The PDK used here is ASAP7 with modified .lib files: the timing, capacitance and power values were changed, while the .lef, .gds and wire RC files are unchanged. All results below are for the modified .lib, and differ from what the original PDK gives.

[config.mk]
export PLATFORM = asap7
export DESIGN_NAME = sat_add
export DESIGN_NICKNAME = d
export VERILOG_FILES = /design/src/rtl/sat_add_arb.sv
export SDC_FILE = /design/constraint.sdc
export NUM_CORES = 1
export LEC_CHECK = 0
export BC_NLDM_LIB_FILES = /design/modified/asap7sc7p5t_AO_RVT_FF_nldm_211120.lib /design/modified/asap7sc7p5t_INVBUF_RVT_FF_nldm_220122.lib /design/modified/asap7sc7p5t_OA_RVT_FF_nldm_211120.lib /design/modified/asap7sc7p5t_SIMPLE_RVT_FF_nldm_211120.lib /design/modified/asap7sc7p5t_SEQ_RVT_FF_nldm_220123.lib
export BUFFER_PORTS_ARGS = -buffer_cell BUFx2_ASAP7_75t_R
export CORE_MARGIN = 1.5
export CORE_UTILIZATION = 56
export CORNER = BC
export DETAILED_ROUTE_END_ITERATION = 7
export PLACE_DENSITY = 0.95
export SLEW_MARGIN = 20
export SYNTH_ARGS = -nofsm -noshare
export SYNTH_HDL_FRONTEND = slang
export SYNTH_SLANG_ARGS = --single-unit
export TNS_END_PERCENT = 100
[constraint.sdc]
# times in ps, capacitances in fF
create_clock -name vclk -period 308
set_input_delay 15.4 -clock vclk [all_inputs]
set_output_delay 15.4 -clock vclk [all_outputs]
set_load 10 [all_outputs]
[src/rtl/sat_add_arb.sv]
// ============================================================================
// Module   : sat_add_arb
// Purpose  : Two-requester round-robin sequencer in front of one shared
//            16-bit saturating adder (sat_add). Captures the winner's
//            operands, computes in a single cycle and presents a registered,
//            id-tagged result held until acknowledged.
// Options  : define SAT_CNT_EN to add the CNT_W parameter and the sticky
//            per-requester saturation-event counters sat_cnt0/sat_cnt1.
// Revision : 1.0 - initial release
// ============================================================================
`default_nettype none

// Shared combinational saturating adder (carry-in fixed at 0).
module sat_add (
  input  wire logic [15:0] a,
  input  wire logic [15:0] b,
  output logic      [15:0] sum,
  output logic             sat_pos,
  output logic             sat_neg
);
  logic [15:0] raw;

  assign raw     = a + b;
  // Overflow is only possible when both operands share a sign and the raw
  // sum's sign differs from it.
  assign sat_pos = ~a[15] & ~b[15] &  raw[15];
  assign sat_neg =  a[15] &  b[15] & ~raw[15];
  assign sum     = sat_pos ? 16'h7FFF : (sat_neg ? 16'h8000 : raw);
endmodule


`default_nettype wire

[asap7_excerpts/config.mk]
# Excerpt of asap7/config.mk
# The design's config.mk overrides what is set with ?=.
export DONT_USE_CELLS          = *x1p*_ASAP7* *xp*_ASAP7*
export DONT_USE_CELLS          += SDF* ICG*
export PLACE_DENSITY ?= 0.60
export MIN_ROUTING_LAYER       ?= M2
export MIN_CLK_ROUTING_LAYER   ?= M4
export MAX_ROUTING_LAYER       ?= M7
[asap7_excerpts/tech.lef]
# Excerpt of asap7/lef/asap7_tech_1x_201209.lef
LAYER M2
  TYPE ROUTING ;
  DIRECTION HORIZONTAL ;
  WIDTH 0.018 ;
  PITCH 0.045 0.036 ;
END M2
LAYER M3
  TYPE ROUTING ;
  DIRECTION VERTICAL ;
  PITCH 0.036 ;
  WIDTH 0.018 ;
END M3
LAYER M4
  TYPE ROUTING ;
  DIRECTION HORIZONTAL ;
  PITCH 0.048 ;
  WIDTH 0.024 ;
END M4
LAYER M5
  TYPE ROUTING ;
  DIRECTION VERTICAL ;
  PITCH 0.048 ;
  WIDTH 0.024 ;
END M5
LAYER M6
  TYPE ROUTING ;
  DIRECTION HORIZONTAL ;
  PITCH 0.064 ;
  WIDTH 0.032 ;
END M6
LAYER M7
  TYPE ROUTING ;
  DIRECTION VERTICAL ;
  PITCH 0.064 ;
  WIDTH 0.032 ;
  TYPE ROUTING ;
  DIRECTION VERTICAL ;
END M7
# Excerpt of asap7/lef/asap7sc7p5t_28_R_1x_220121a.lef
SITE asap7sc7p5t
  CLASS CORE ;
  SIZE 0.054 BY 0.270 ;
END asap7sc7p5t
[asap7_excerpts/setRC.tcl]
# Excerpt of asap7/setRC.tcl
# kohm/um and fF/um, for estimates until the routed wires are extracted.
set_layer_rc -layer M2 -resistance 4.62311E-02 -capacitance 1.84542E-01
set_layer_rc -layer M3 -resistance 3.63251E-02 -capacitance 1.53955E-01
set_layer_rc -layer M4 -resistance 2.03083E-02 -capacitance 1.89434E-01
set_layer_rc -layer M5 -resistance 1.93005E-02 -capacitance 1.71593E-01
set_layer_rc -layer M6 -resistance 1.18619E-02 -capacitance 1.76146E-01
set_layer_rc -layer M7 -resistance 1.25311E-02 -capacitance 1.47030E-01
set_wire_rc -signal -resistance 3.23151E-02 -capacitance 1.73323E-01
set_wire_rc -clock -resistance 5.13971E-02 -capacitance 1.44549E-01
[asap7_excerpts/modified/cells.lib]
/* modified .lib (not the original values) */
/* An excerpt, not the whole library; the values are the modified ones that the flow read. Cells:
   for some kinds of gate, the type with the most total area after synthesis of the first run. It
   also covers part of the worst setup path after synthesis of the first run. Some of that path's
   arcs have their delay table, with only the index points near the path's slews and loads. Of an
   arc's conditions, only those that set its delay on the path are kept. Further tables are
   examples, with their first few index points only. All files have the units and conditions of the
   first. Everything else is left out. */
/* /design/modified/asap7sc7p5t_AO_RVT_FF_nldm_211120.lib (modified) */
library (asap7sc7p5t_AO_RVT_FF_nldm_211120) {
  delay_model : table_lookup;
  capacitive_load_unit (1,ff);
  leakage_power_unit : "1pW";
  time_unit : "1ps";
  voltage_unit : "1V";
  nom_voltage : 0.77;
  lu_table_template (delay_template_7x7_x1) {
    variable_1 : input_net_transition;
    variable_2 : total_output_net_capacitance;
  }
  cell (AO21x1_ASAP7_75t_R) {
    area : 0.08748;
    leakage_power () {
      value : 82.8353;
    }
    pin (Y) {
      direction : output;
      function : "(A1 * A2) + (B)";
    }
    pin (A1) {
      direction : input;
      capacitance : 0.675809;
    }
    pin (A2) {
      direction : input;
      capacitance : 0.691249;
    }
    pin (B) {
      direction : input;
      capacitance : 0.691565;
    }
  }
  cell (AO21x2_ASAP7_75t_R) {
    area : 0.10206;
    pin (Y) {
      direction : output;
      function : "(A1 * A2) + (B)";
      timing () {
        related_pin : "B";
        timing_sense : positive_unate;
        timing_type : combinational;
        when : "(!A1 * A2)";
        cell_fall (delay_template_7x7_x1) {
          index_1 ("10, 20, 40");
          index_2 ("5.76, 11.52");
          values ( \
            "13.2209, 16.9156", \
            "14.3547, 18.0221", \
            "16.3566, 20.084" \
          );
        }
      }
    }
    pin (A1) {
      direction : input;
      capacitance : 0.675402;
    }
    pin (A2) {
      direction : input;
      capacitance : 0.692758;
    }
    pin (B) {
      direction : input;
      capacitance : 0.693034;
    }
  }
}
/* /design/modified/asap7sc7p5t_INVBUF_RVT_FF_nldm_220122.lib (modified) */
library (asap7sc7p5t_INVBUF_RVT_FF_nldm_211120) {
  lu_table_template (delay_template_7x7_x1) {
    variable_1 : input_net_transition;
    variable_2 : total_output_net_capacitance;
  }
  cell (BUFx6f_ASAP7_75t_R) {
    area : 0.1458;
    leakage_power () {
      value : 360.083;
    }
    pin (Y) {
      direction : output;
      function : "A";
      timing () {
        related_pin : "A";
        timing_sense : positive_unate;
        timing_type : combinational;
        cell_fall (delay_template_7x7_x1) {
          index_1 ("5, 10, 20, 40, 80");
          index_2 ("2.88, 5.76, 11.52, 23.04");
          values ( \
            "6.76402, 7.70994, 9.29955, 12.1194", \
            "7.75176, 8.69078, 10.2921, 13.1063", \
            "9.53555, 10.4891, 12.0611, 14.8738", \
            "12.0957, 13.1022, 14.7471, 17.6204", \
            "15.6869, 16.7813, 18.5503, 21.5241" \
          );
        }
      }
    }
    pin (A) {
      direction : input;
      capacitance : 1.22651;
    }
  }
  cell (INVx1_ASAP7_75t_R) {
    area : 0.04374;
    leakage_power () {
      value : 35.5517;
    }
    pin (Y) {
      direction : output;
      function : "!A";
      timing () {
        related_pin : "A";
        timing_sense : negative_unate;
        timing_type : combinational;
        cell_rise (delay_template_7x7_x1) {
          index_1 ("5, 10");
          index_2 ("0.72, 1.44");
          values ( \
            "2.62551, 3.62383", \
            "3.37267, 4.47393" \
          );
        }
      }
    }
    pin (A) {
      direction : input;
      capacitance : 0.738413;
    }
  }
}
/* /design/modified/asap7sc7p5t_OA_RVT_FF_nldm_211120.lib (modified) */
library (asap7sc7p5t_OA_RVT_FF_nldm_211120) {
  lu_table_template (delay_template_7x7_x1) {
    variable_1 : input_net_transition;
    variable_2 : total_output_net_capacitance;
  }
  cell (OA211x2_ASAP7_75t_R) {
    area : 0.11664;
    leakage_power () {
      value : 93.3895;
    }
    pin (Y) {
      direction : output;
      function : "(A1 * B * C) + (A2 * B * C)";
      timing () {
        related_pin : "B";
        timing_sense : positive_unate;
        timing_type : combinational;
        when : "(A1 * A2 * C)";
        cell_fall (delay_template_7x7_x1) {
          index_1 ("5, 10, 20");
          index_2 ("1.44, 2.88, 5.76");
          values ( \
            "19.1782, 21.3374, 24.7672", \
            "20.3659, 22.5226, 25.9603", \
            "22.7116, 24.8714, 28.3105" \
          );
        }
      }
    }
    pin (A1) {
      direction : input;
      capacitance : 0.519519;
    }
    pin (A2) {
      direction : input;
      capacitance : 0.547602;
    }
    pin (B) {
      direction : input;
      capacitance : 0.419536;
    }
    pin (C) {
      direction : input;
      capacitance : 0.429371;
    }
  }
}
/* /design/modified/asap7sc7p5t_SIMPLE_RVT_FF_nldm_211120.lib (modified) */
library (asap7sc7p5t_SIMPLE_RVT_FF_nldm_250407) {
  lu_table_template (delay_template_7x7) {
    variable_1 : input_net_transition;
    variable_2 : total_output_net_capacitance;
  }
  power_lut_template (power_template_7x7) {
    variable_1 : input_transition_time;
    variable_2 : total_output_net_capacitance;
  }
  cell (AND2x2_ASAP7_75t_R) {
    area : 0.08748;
    cell_leakage_power : 137.998;
    leakage_power () {
      value : 137.998;
    }
    pin (Y) {
      direction : output;
      function : "(A * B)";
      internal_power () {
        related_pin : "B";
        rise_power (power_template_7x7) {
          index_1 ("5, 10");
          index_2 ("1.44, 2.88, 5.76");
          values ( \
            "0.571699, 0.59079, 0.609166", \
            "0.563055, 0.579742, 0.599977" \
          );
        }
      }
    }
    pin (A) {
      direction : input;
      capacitance : 0.746496;
    }
    pin (B) {
      direction : input;
      capacitance : 0.761655;
    }
  }
  cell (AND2x4_ASAP7_75t_R) {
    area : 0.1458;
    pin (Y) {
      direction : output;
      function : "(A * B)";
      timing () {
        related_pin : "B";
        timing_sense : positive_unate;
        timing_type : combinational;
        cell_fall (delay_template_7x7) {
          index_1 ("5, 10, 20");
          index_2 ("2.88, 5.76");
          values ( \
            "12.471, 14.5365", \
            "14.005, 16.067", \
            "16.9123, 18.974" \
          );
        }
      }
    }
    pin (A) {
      direction : input;
      capacitance : 1.48934;
    }
    pin (B) {
      direction : input;
      capacitance : 1.43524;
    }
  }
  cell (MAJx2_ASAP7_75t_R) {
    area : 0.13122;
    cell_leakage_power : 128.412;
    leakage_power () {
      value : 128.412;
    }
    pin (Y) {
      direction : output;
      function : "(A * B) + (A * C) + (B * C)";
      timing () {
        related_pin : "A";
        timing_sense : positive_unate;
        timing_type : combinational;
        cell_rise (delay_template_7x7) {
          index_1 ("5, 10");
          index_2 ("1.44, 2.88");
          values ( \
            "15.0712, 17.4029", \
            "16.3811, 18.7092" \
          );
        }
      }
      internal_power () {
        related_pin : "C";
        rise_power (power_template_7x7) {
          index_1 ("5, 10");
          index_2 ("1.44, 2.88");
          values ( \
            "0.548605, 0.562626", \
            "0.541304, 0.555579" \
          );
        }
      }
    }
    pin (A) {
      direction : input;
      capacitance : 0.81851;
    }
    pin (B) {
      direction : input;
      capacitance : 1.55087;
    }
    pin (C) {
      direction : input;
      capacitance : 1.33555;
    }
  }
  cell (NAND3x2_ASAP7_75t_R) {
    area : 0.2916;
    cell_leakage_power : 277.273;
    leakage_power () {
      value : 277.273;
    }
    pin (Y) {
      direction : output;
      function : "(!A) + (!B) + (!C)";
      timing () {
        related_pin : "A";
        timing_sense : negative_unate;
        timing_type : combinational;
        cell_rise (delay_template_7x7) {
          index_1 ("5, 10, 20");
          index_2 ("1.44, 2.88");
          values ( \
            "5.9136, 7.66141", \
            "7.18789, 8.90504", \
            "9.1932, 11.35" \
          );
        }
      }
    }
    pin (A) {
      direction : input;
      capacitance : 3.23803;
    }
    pin (B) {
      direction : input;
      capacitance : 3.15945;
    }
    pin (C) {
      direction : input;
      capacitance : 2.93138;
    }
  }
  cell (NOR3x2_ASAP7_75t_R) {
    area : 0.2916;
    cell_leakage_power : 152.248;
    leakage_power () {
      value : 152.248;
    }
    pin (Y) {
      direction : output;
      function : "(!A * !B * !C)";
      timing () {
        related_pin : "C";
        timing_sense : negative_unate;
        timing_type : combinational;
        cell_fall (delay_template_7x7) {
          index_1 ("10, 20, 40");
          index_2 ("2.88, 5.76, 11.52");
          values ( \
            "11.3051, 14.4878, 20.5897", \
            "14.0017, 17.2237, 23.3567", \
            "18.2359, 22.2084, 28.916" \
          );
        }
      }
    }
    pin (A) {
      direction : input;
      capacitance : 2.75545;
    }
    pin (B) {
      direction : input;
      capacitance : 2.69367;
    }
    pin (C) {
      direction : input;
      capacitance : 2.50029;
    }
  }
  cell (OR2x2_ASAP7_75t_R) {
    area : 0.08748;
    cell_leakage_power : 163.402;
    leakage_power () {
      value : 163.402;
    }
    pin (Y) {
      direction : output;
      function : "(A) + (B)";
    }
    pin (A) {
      direction : input;
      capacitance : 0.562637;
    }
    pin (B) {
      direction : input;
      capacitance : 0.560601;
    }
  }
  cell (OR4x1_ASAP7_75t_R) {
    area : 0.10206;
    pin (Y) {
      direction : output;
      function : "(A) + (B) + (C) + (D)";
      timing () {
        related_pin : "D";
        timing_sense : positive_unate;
        timing_type : combinational;
        cell_fall (delay_template_7x7) {
          index_1 ("5, 10, 20");
          index_2 ("0.72, 1.44, 2.88");
          values ( \
            "23.9488, 26.6538, 31.0784", \
            "24.6961, 27.3991, 31.819", \
            "26.1119, 28.8224, 33.2421" \
          );
        }
      }
    }
    pin (A) {
      direction : input;
      capacitance : 0.643791;
    }
    pin (B) {
      direction : input;
      capacitance : 0.601372;
    }
    pin (C) {
      direction : input;
      capacitance : 0.600087;
    }
    pin (D) {
      direction : input;
      capacitance : 0.617834;
    }
  }
  cell (XOR2x2_ASAP7_75t_R) {
    area : 0.16038;
    cell_leakage_power : 223.962;
    leakage_power () {
      value : 223.962;
    }
    pin (Y) {
      direction : output;
      function : "(A * !B) + (!A * B)";
      timing () {
        related_pin : "B";
        timing_sense : positive_unate;
        timing_type : combinational;
        when : "!A";
        cell_fall (delay_template_7x7) {
          index_1 ("5, 10, 20");
          index_2 ("2.88, 5.76");
          values ( \
            "18.357, 21.998", \
            "19.3839, 23.028", \
            "21.3852, 25.0294" \
          );
        }
      }
      internal_power () {
        related_pin : "B";
        rise_power (power_template_7x7) {
          index_1 ("5, 10");
          index_2 ("1.44, 2.88, 5.76");
          values ( \
            "2.15283, 2.17531, 2.21241", \
            "2.13244, 2.15947, 2.18883" \
          );
        }
      }
    }
    pin (A) {
      direction : input;
      capacitance : 0.896243;
    }
    pin (B) {
      direction : input;
      capacitance : 0.973566;
    }
  }
}
Results with the modified .lib:
# ---- Word-level counts from Yosys, hierarchy flattened
# Index checks and enable logic that the tools add are counted.
# Widths: inputs -> output; s select.
dict set report totals {
  ff_bits 0
  latchBits 0
  mem_bits_rw 0
  rom_bits 0
  inputBits 32
  output_inout_bits 18
  word_cells 10
  n_memories 0
}
dict set report classes {
  addsub 1
  multipliers 0
  div 0
  order_cmp 0
  n_eq_ne 0
  shift 0
  mux 2
  bitwise 7
  n_reduce_logical 0
}
# cell n
set ops {}
lappend ops {{$mux 16} 2}
lappend ops {{$add 16x16->16} 1}
lappend ops {{$and 1x1->1} 4}
lappend ops {{$not 1->1} 3}

# ---- Depth between registers and ports, before layout
# Gate-level depths: netlist of the first run.
dict set report depth {
  depth_word 5
  mapped_depth 9
  mapped_depth_nobuf 9
}

# ---- Worst setup path before layout of the first run
# OpenSTA, ideal clock, no wires.
dict set report synth_path {
  kind {input-to-output}
  start {in b[12]}
  end {out sum[10]}
  t_arrival_ps 157.6
  t_required_ps 292.6
  setup_slack_ps 135.0
  path_stages 9
  n_path_buf 2
  path_cell_list {BUFx6f -> XOR2x2 -> AND2x4 -> OR4x1 -> OA211x2 -> OAI21x1 -> NOR3x2 -> BUFx6f -> AO21x2}
}
dict set report synth_between {
  elab_cells_between_ends 6
  classes_between {add/sub: 1; mux: 2; bitwise: 3}
}
# element line
set synth_rtl {}
lappend synth_rtl {{from (decl)} 16} ;# input wire logic [15:0] b,
lappend synth_rtl {{$add 16x16->16} 23} ;# assign raw = a + b;
lappend synth_rtl {{$and 1x1->1} 26} ;# assign sat_pos = ~a[15] & ~b[15] & raw[15];
lappend synth_rtl {{named net sat_pos} 18} ;# output logic sat_pos,
lappend synth_rtl {{$mux 16} 28} ;# assign sum = sat_pos ? 16'h7FFF : (sat_neg ? 16'h8000 : raw);
lappend synth_rtl {{to (decl)} 17} ;# output logic [15:0] sum,
# The timed path passes the listed nets, and every way through them passes these cells.

# ---- Worst setup path in the final report of the first run
dict set report layout_path {
  start {in b[11]}
  end {out sum[1]}
}
dict set report layout_between {
  elab_chain_len 5
  elab_cells_between_ends 6
  classes_between {add/sub: 1; mux: 2; bitwise: 3}
}
# element line
set layout_rtl {}
lappend layout_rtl {{$add 16x16->16 (*)} 23}
lappend layout_rtl {{$not 1->1} 27} ;# assign sat_neg = a[15] & b[15] & ~raw[15];
lappend layout_rtl {{$and 1x1->1} 27}
lappend layout_rtl {{$mux 16} 28}
lappend layout_rtl {{$mux 16 (*)} 28}
# Mark *: on every way between the ends. The rest lies on a longest branch, timed or not.

# ---- Use of the excerpt's cells after synthesis of the first run
# cell_type n total_area_um2
set synth_cell_usage {}
lappend synth_cell_usage {XOR2x2 23 3.689}
lappend synth_cell_usage {MAJx2 15 1.968}
lappend synth_cell_usage {AND2x2 18 1.575}
lappend synth_cell_usage {AO21x1 15 1.312}
lappend synth_cell_usage {AO21x2 9 0.919}
lappend synth_cell_usage {OR2x2 5 0.437}
lappend synth_cell_usage {OA211x2 3 0.350}
lappend synth_cell_usage {BUFx6f 2 0.292}
lappend synth_cell_usage {NAND3x2 1 0.292}
lappend synth_cell_usage {NOR3x2 1 0.292}
lappend synth_cell_usage {OR4x1 2 0.204}
lappend synth_cell_usage {AND2x4 1 0.146}
lappend synth_cell_usage {INVx1 3 0.131}
lappend synth_cell_usage {{types not in the excerpt (16)} 31 4.126}
lappend synth_cell_usage {total 129 15.732}

# ---- Cell delays on the worst setup path before layout of the first run
# OpenSTA, ideal clock, no wires.
dict set report synth_path_start {
  kind {input-to-output}
  input_arrival_ps 15.4
}
# cell_type pins edge_in_out input_slew_ps fanout load_cap_fF cell_delay_ps
set synth_path_arcs {}
lappend synth_path_arcs {BUFx6f {A to Y} {fall to fall} 0.0 5 5.62 6.7}
lappend synth_path_arcs {XOR2x2 {B to Y} {fall to fall} 4.7 3 3.19 18.7}
lappend synth_path_arcs {AND2x4 {B to Y} {fall to fall} 11.1 3 2.96 14.4}
lappend synth_path_arcs {OR4x1 {D to Y} {fall to fall} 6.7 1 0.41 23.1}
lappend synth_path_arcs {OA211x2 {B to Y} {fall to fall} 7.8 1 1.32 19.7}
lappend synth_path_arcs {OAI21x1 {B to Y} {fall to rise} 8.2 3 6.66 10.3}
lappend synth_path_arcs {NOR3x2 {C to Y} {rise to fall} 32.7 7 5.30 19.8}
lappend synth_path_arcs {BUFx6f {A to Y} {fall to fall} 23.1 10 16.24 13.6}
lappend synth_path_arcs {AO21x2 {B to Y} {fall to fall} 10.2 1 10.00 16.0}
dict set report synth_capture {
  t_arrival_ps 157.6
  t_required_ps 292.6
  setup_slack_ps 135.0
}

Results with the modified .lib:
==> impl_metrics.ini, run 1 <==
[placed_design]
hpwl_um = 341.5
pre_cts_ws_ps = 114.4
io_buffers = 50
dp_cells = 212
place.gp.congestion = 0.5059

[logic_synthesis]
syn_area_um2 = 15.73
synth.net_count = 162
ys.warnings.count = 1
syn_avg_cell_area_um2 = 0.1220
ys_types = 29
synth_cells = 129
yosysSeqAreaShare = 0

[floorplanning]
start_util = 0.5855
pin_count = 50
fp.dieW_um = 8.300
num_rows = 19
die_h_um = 8.300
die_area_um2 = 68.89
coreArea_um2 = 26.87

[layout]
layout_common_cells = 50 x BUFx2, 23 x XOR2x2, 18 x AND2x2
final_nets = 209
nFillCells = 159
regArea_um2 = 0
final_common_cell = BUFx2
nClkBuffers = 0
seq_cells = 0
synthToLayoutAreaGrowth_pct = 26.97
drive_above_1_share = 0.7701
diodes = 0
instances_no_fill = 212

[status]
status = finished clean

[critical_path]
crit_path_start_kind = input port
max_stage_delay_ps = 28
path_delay_family = simple AND/OR/NAND/NOR gates
path_cells = BUFx2, XOR2x2, AND2x4, OR4x1, OA211x2, OAI21x1, NOR3x2, OA21x2, BUFx2
worst-path-max-fanout = 16
crit_buf_inv = 2
required_ps = 293
worst_ep_arrival_time_ps = 179
worst-setup-path-type = in -> out
cp_common_cell = BUFx2
cp-end-kind = output port
cp_slowest_cell = NOR3x2

[pwr]
p_clk_frac = 0
seqPwrFrac = 0
power.density_nw_per_um2 = 11790
p_leak_uw = 0.01851
combPwrFrac = 1.000
peakVddDrop_mv = 6.033
internal_power_uw = 113.8
finalPower_uw = 235.4
power.share.switching = 0.5164
p_switching_uw = 121.6

[timing]
setup_viol = 0
final.min_clock_period_ps = 194.7
tightest_slew_ps = 40.29
fin_tns_setup_ps = 0
finalWorstSetupSlack_ps = 113.3
period_share = 0.6321
max-slew-margin-rel = 0.8741
rsz0062_at_grt = no
hold_violations = 0
fmax_mhz = 5136
drv_slew = 0

[drt]
drt-initial-drc-count = 15
via_count = 1383
drc = 0
vias_per_cell = 6.524
ant_nets = 0
drt-total-wl_um = 373
drtPass1Iterations = 3
wl_per_cell_um = 1.759

[run]
cap_violations = 0

[clock_tree]
cts_setup_buffers = 0
ctsHoldBuffers = 0
cts_resized = 0

[global_routing]
gr-usage-all-layers = 0.06445
gr-total-overflow = 0
grt_pass1_vias = 1433
grt_pass1_wl_um = 606
grt_max_degree = 17

[min_path]
hold_path_class = in -> out
-- metal layers --
metal	routed length, um	track usage	part of all wire
M3	197	0.1552	0.53
M7	0	0	0
M5	30	0.02076	0.080
M4	29	0.01802	0.078
M2	116	0.1136	0.31
M6	0	0	0
-- cell families after synthesis --
logic type | count (synthesis) | synth area share
simple gates | 40 | 0.2632
compound gates | 39 | 0.2929
xor+xnor | 26 | 0.2651
fa+ha+maj | 16 | 0.1381
buf+inv | 8 | 0.04078
-- area by class of cell --
class / instances / area (um^2) / area share
multi-input cells: 121 / 15.09 / 0.7555
repair buffers: 50 / 3.645 / 0.1825
well taps: 38 / 1.108 / 0.05547
inverters: 3 / 0.1312 / 0.006569
-- final timing paths --
path / from / to / slack, ps / cells past startpoint
worst max-delay path: b[11] / sum[1] / 113 / 9
worst min-delay path: a[15] / sum[15] / 69 / 3
-- Yosys cell counts (2+ instances only) --
cell type / instances / area [um^2]
OA211x2: 3 / 0.3499
AND2x2: 18 / 1.575
OR4x1: 2 / 0.2041
AO21x2: 9 / 0.9185
AO21x1: 15 / 1.312
AO211x2: 2 / 0.4666
XOR2x2: 23 / 3.689
AOI221x1: 2 / 0.4082
BUFx6f: 2 / 0.2916
OR2x2: 5 / 0.4374
XNOR2x2: 3 / 0.4811
AND3x1: 5 / 0.4374
MAJx2: 15 / 1.968
BUFx2: 3 / 0.2187
INVx1: 3 / 0.1312
NAND2x1: 2 / 0.1750
AO221x1: 2 / 0.2916
AND4x1: 3 / 0.3062
AOI21x1: 2 / 0.2333
-- tightest hold or removal path, delay by kind of cell --
| kind | cells | cell delay, ps |
|---|---|---|
| buf+inv | 2 | 23 |
| fa+ha+maj | 1 | 14 |
-- power by group through the flow --
stage               logic [uW]  registers, uW  clock network (uW)
floorplan                  187              0                   0
global placement           234              0                   0
detailed placement         236              0                   0
CTS                        236              0                   0
global route               241              0                   0
finish                     235              0                   0
-- stage by stage --
| step | hold slack, ps | area, um^2 | util |
|---|---|---|---|
| final | 68.75 | 19.97 | 0.7434 |
| after global routing | 69.99 | 19.97 | 0.7434 |
| after CTS | 68.79 | 19.97 | 0.7434 |
| after detailed placement | 68.74 | 19.97 | 0.7434 |
| after global placement | 68.75 | 19.97 | 0.7434 |
| after floorplan | 49.86 | 15.73 | - |
Power figures use the tool's default switching activity.
==> inputs of run 2 (changes only) <==
--- a/config.mk
+++ b/config.mk
@@ -5,10 +5,11 @@
 export SDC_FILE = /design/constraint.sdc
 export NUM_CORES = 1
 export LEC_CHECK = 0
+export ABC_AREA = 1
 export BC_NLDM_LIB_FILES = /design/modified/asap7sc7p5t_AO_RVT_FF_nldm_211120.lib /design/modified/asap7sc7p5t_INVBUF_RVT_FF_nldm_220122.lib /design/modified/asap7sc7p5t_OA_RVT_FF_nldm_211120.lib /design/modified/asap7sc7p5t_SIMPLE_RVT_FF_nldm_211120.lib /design/modified/asap7sc7p5t_SEQ_RVT_FF_nldm_220123.lib
 export BUFFER_PORTS_ARGS = -buffer_cell BUFx2_ASAP7_75t_R
 export CORE_MARGIN = 1.5
-export CORE_UTILIZATION = 56
+export CORE_UTILIZATION = 57
 export CORNER = BC
 export DETAILED_ROUTE_END_ITERATION = 7
 export PLACE_DENSITY = 0.95
==> constraint.sdc (replaced) <==
# times in ps, capacitances in fF
create_clock -name vclk -period 195
set_input_delay 9.75 -clock vclk [all_inputs]
set_output_delay 9.75 -clock vclk [all_outputs]
set_load 10 [all_outputs]
Results with the modified .lib:
==> run 2 against run 1 <==
Setup slack lost 64 ps. Final cell count grew 58%. Critical path depth is the same. Cell area grew 40%. Largest power group unchanged.
==> impl_metrics.ini, run 2 <==
[timing]
tightest_slew_ps = 68.30
setup_viol = 0
fmax_mhz = 6870
drv_slew = 0
final.min_clock_period_ps = 145.6
max-slew-margin-rel = 0.7866
hold_violations = 0
period_share = 0.7465
fin_tns_setup_ps = 0
rsz0062_at_grt = no

[min_path]
hold_path_class = in -> out

[layout]
diodes = 0
seq_cells = 0
regArea_um2 = 0
multi_input_area_um2 = 20.16
nFillCells = 203
final_common_cell = INVx1
drive_above_1_share = 0.2708
layout_common_cells = 62 x INVx1, 61 x NAND2x1, 50 x BUFx2
final_nets = 323
fin_util = 0.7026
nClkBuffers = 0
synthToLayoutAreaGrowth_pct = 17.76

[logic_synthesis]
synth.net_count = 277
synth_cells = 244
netlist.area_leader.share = 0.2241
syn_avg_cell_area_um2 = 0.09758
synth_most_common_cell = INVx1
ys.warnings.count = 1
synth_largest_area_cell = NAND2x1
syn_area_um2 = 23.81
yosysSeqAreaShare = 0
synthTopCellsByArea = NAND2x1 22%, AOI21x1 19%, INVx1 11%
ys_top_cells_by_count = 62 x INVx1, 61 x NAND2x1, 38 x AOI21x1
ys_types = 23

[global_routing]
grt_max_degree = 17
gr-usage-all-layers = 0.06109
grt_pass1_wl_um = 764
grt_pass1_vias = 1922
gr-total-overflow = 0

[drt]
wl_m3_um = 215
drt-initial-drc-count = 9
drc = 0
drtPass1Iterations = 3
drt-m2-wl_um = 157
m4_length_um = 33
vias_per_cell = 5.823
ant_nets = 0
wl_per_cell_um = 1.305
via_count = 1945
drt-total-wl_um = 436

[critical_path]
worst_ep_arrival_time_ps = 136
worst-setup-path-type = in -> out
worst-path-max-fanout = 16
cp-end-kind = output port
required_ps = 185
crit_path_start_kind = input port

[floorplanning]
pin_count = 50
die_h_um = 9.463
start_util = 0.5966
die_area_um2 = 89.55
fp.dieW_um = 9.463
coreArea_um2 = 39.91
num_rows = 23

[placed_design]
hpwl_um = 422
place.gp.congestion = 0.4702
io_buffers = 50

[pwr]
p_leak_uw = 0.01849
power.density_nw_per_um2 = 12480
peakVddDrop_mv = 4.404

[run]
cap_violations = 0

[clock_tree]
ctsHoldBuffers = 0
cts_setup_buffers = 0
cts_resized = 0

[status]
status = finished clean
run 2: changes by cell type after synthesis, sizes merged, moves of 16 or more:
| cell | before | now |
|---|---|---|
| XOR2 | 23 | 7 |
| AOI21 | 2 | 38 |
| INV | 3 | 65 |
| AO21 | 24 | 1 |
| NOR2 | 0 | 18 |
| NAND2 | 2 | 63 |
| AND2 | 19 | 2 |
run 2: worst paths after layout:
kind | start | end | slack [ps] | cells past startpoint
hold / removal | b[15] | sum[15] | 53 | 6
setup / recovery | b[5] | sum[13] | 49 | 9
run 2: cells by family (layout without fill, tap and decap cells):
| kind of cell | after synthesis | count (layout) | synth area share |
|---|---|---|---|
| compound gates | 77 | 77 | 0.4470 |
| xor+xnor | 10 | 10 | 0.06797 |
| fa+ha+maj | 1 | 1 | 0.008573 |
| buf+inv | 71 | 115 | 0.1531 |
| simple gates | 85 | 85 | 0.3233 |
run 2: report_power, final:
part,switching [uW],internal (uW),leakage (uW)
registers,0,0,0
clock network,0,0,0
logic,221,129,0.0185
run 2: layout make-up:
cell class | count | share of cell area
multi-input cells | 173 | 0.7192
repair buffers | 50 | 0.1300
inverters | 65 | 0.1030
well taps | 46 | 0.04784
run 2: worst max-delay path, stage by stage:
cell and delay [ps]:
BUFx2 9, XNOR2x1 17, AOI21x1 10, NOR2x2 8, AOI21x1 11, NAND2x1 7
AOI21x1 30, AO31x2 15, BUFx2 14
run 2: metrics by stage:
stage	instance area, um^2	hold WS (ps)	power (uW)	worst slack [ps]	cells
after floorplan	23.81	42.83	281.7	72.50	244
after detailed placement	28.04	53.12	351.7	49.49	334
after global routing	28.04	54.96	362.2	44.73	334
final	28.04	53.04	349.9	49.44	334
after CTS	28.04	53.19	352.0	49.48	334
after global placement	28.04	52.87	348.4	52.26	334
run 2: routing by layer:
layer  share of wire  track usage  up-vias
M7                 0            0        -
M6                 0            0        0
M5             0.069      0.01952        0
M4             0.076      0.01286       28
M3              0.49       0.1305       86
M2              0.36       0.1303      982
M1                 -            -      849
==> inputs of run 3 (changes only) <==
==> constraint.sdc (replaced) <==
# times in ps, capacitances in fF
create_clock -name vclk -period 140
set_input_delay 7 -clock vclk [all_inputs]
set_output_delay 7 -clock vclk [all_outputs]
set_load 10 [all_outputs]
Results with the modified .lib:
==> run 3 against run 2 <==
Core utilization is 0.73 points higher. Worst hold slack worse by 5.5 ps. First-iteration DRC count grew to 3.0 times the previous value. Final cell count is 0.60% higher. Cell area is 1.0% higher. Sequential share of layout area stayed put. Critical path type unchanged. Largest power group unchanged.
==> impl_metrics.ini, run 3 (same netlist as run 2, synthesis figures left out) <==
[placed_design]
hpwl_um = 446.6
place_area_um2 = 28.33
dp_cells = 336
place.gp.congestion = 0.4681
io_buffers = 50

[timing]
tightest_slew_ps = 36.95
period_share = 0.9529
final.min_clock_period_ps = 133.4
finalHoldWorstSlack_ps = 47.51
fmax_mhz = 7496
rsz0062_at_grt = no
max-slew-margin-rel = 0.8845
drv_slew = 0
fin_tns_setup_ps = 0
hold_violations = 0
setup_viol = 0

[clock_tree]
ctsHoldBuffers = 0
cts_resized = 0
cts_setup_buffers = 0

[pwr]
p_leak_uw = 0.01905
power.density_nw_per_um2 = 17370
peakVddDrop_mv = 5.638

[global_routing]
gr-total-overflow = 0
grt_pass1_wl_um = 795
grt_max_degree = 16
grt_pass1_vias = 1983
gr-usage-all-layers = 0.06476

[floorplanning]
die_area_um2 = 89.55
start_util = 0.5966
fp.dieW_um = 9.463
num_rows = 23
coreArea_um2 = 39.91
die_h_um = 9.463
pin_count = 50

[layout]
instances_no_fill = 336
layout_common_cells = 62 x INVx1, 61 x NAND2x1, 50 x BUFx2
diodes = 0
synthToLayoutAreaGrowth_pct = 18.98
drive_above_1_share = 0.2759
finalInstanceArea_um2 = 28.33
final_nets = 325
regArea_um2 = 0
nClkBuffers = 0
final_common_cell = INVx1
seq_cells = 0

[drt]
drt-initial-drc-count = 27
drtPass1Iterations = 2
drc = 0
m4_length_um = 40
wl_m3_um = 230
ant_nets = 0
vias_per_cell = 5.982
wl_per_cell_um = 1.384
via_count = 2010
drt-total-wl_um = 465
drt-m2-wl_um = 156
maxUsedRoutingLayer = M5

[run]
cap_violations = 0

[critical_path]
worst-setup-path-type = in -> out
worst-path-max-fanout = 5
crit_path_start_kind = input port
cp-end-kind = output port
worst_ep_arrival_time_ps = 126
required_ps = 133

[status]
status = finished clean

[min_path]
hold_path_class = in -> out
[run 3: report_power, final]
| part | switching, uW | internal [uW] | total (uW) | leakage (uW) |
|---|---|---|---|---|
| sequential | 0 | 0 | 0 | 0 |
| clock | 0 | 0 | 0 | 0 |
| combinational | 309 | 183 | 492 | 0.0191 |
[run 3: final cells by class]
| type | instances | area [um^2] |
|---|---|---|
| Timing Repair Buffer | 52 | 3.937 |
| Fill cell | 214 | 11.58 |
| Multi-Input combinational cell | 173 | 20.16 |
| Inverter | 65 | 2.887 |
| Tap cell | 46 | 1.341 |
[run 3: final timing paths]
| check | start | endpoint | slack [ps] | depth (start not counted) |
|---|---|---|---|---|
| max | a[0] | sum[6] | 7 | 11 |
| min | b[15] | sum[15] | 48 | 6 |
[run 3: stage by stage]
step / utilization / power (uW) / worst slack [ps]
floorplan: - / 392.3 / 23.00
global placement: 0.7099 / 489.4 / 8.848
detailed placement: 0.7099 / 494.5 / 7.203
CTS: 0.7099 / 494.9 / 6.934
global route: 0.7099 / 509.4 / 1.924
finish: 0.7099 / 492.1 / 6.592
[run 3: layer usage]
layer  vias to the layer above  track usage
M1                         853            -
M2                        1027       0.1315
M3                          94       0.1400
M4                          36      0.01562
M5                           0      0.02429
M6                           0            0
M7                           -            0
[run 3: worst max-delay path: stages]
cell and delay [ps]:
BUFx2 9, NAND2x1 7, INVx1 4, FAx1 20, AOI21x1 9, AOI21x1 9, OAI21x1 13, XOR2x2 24
AOI21x1 3, INVx1 3, BUFx2 14
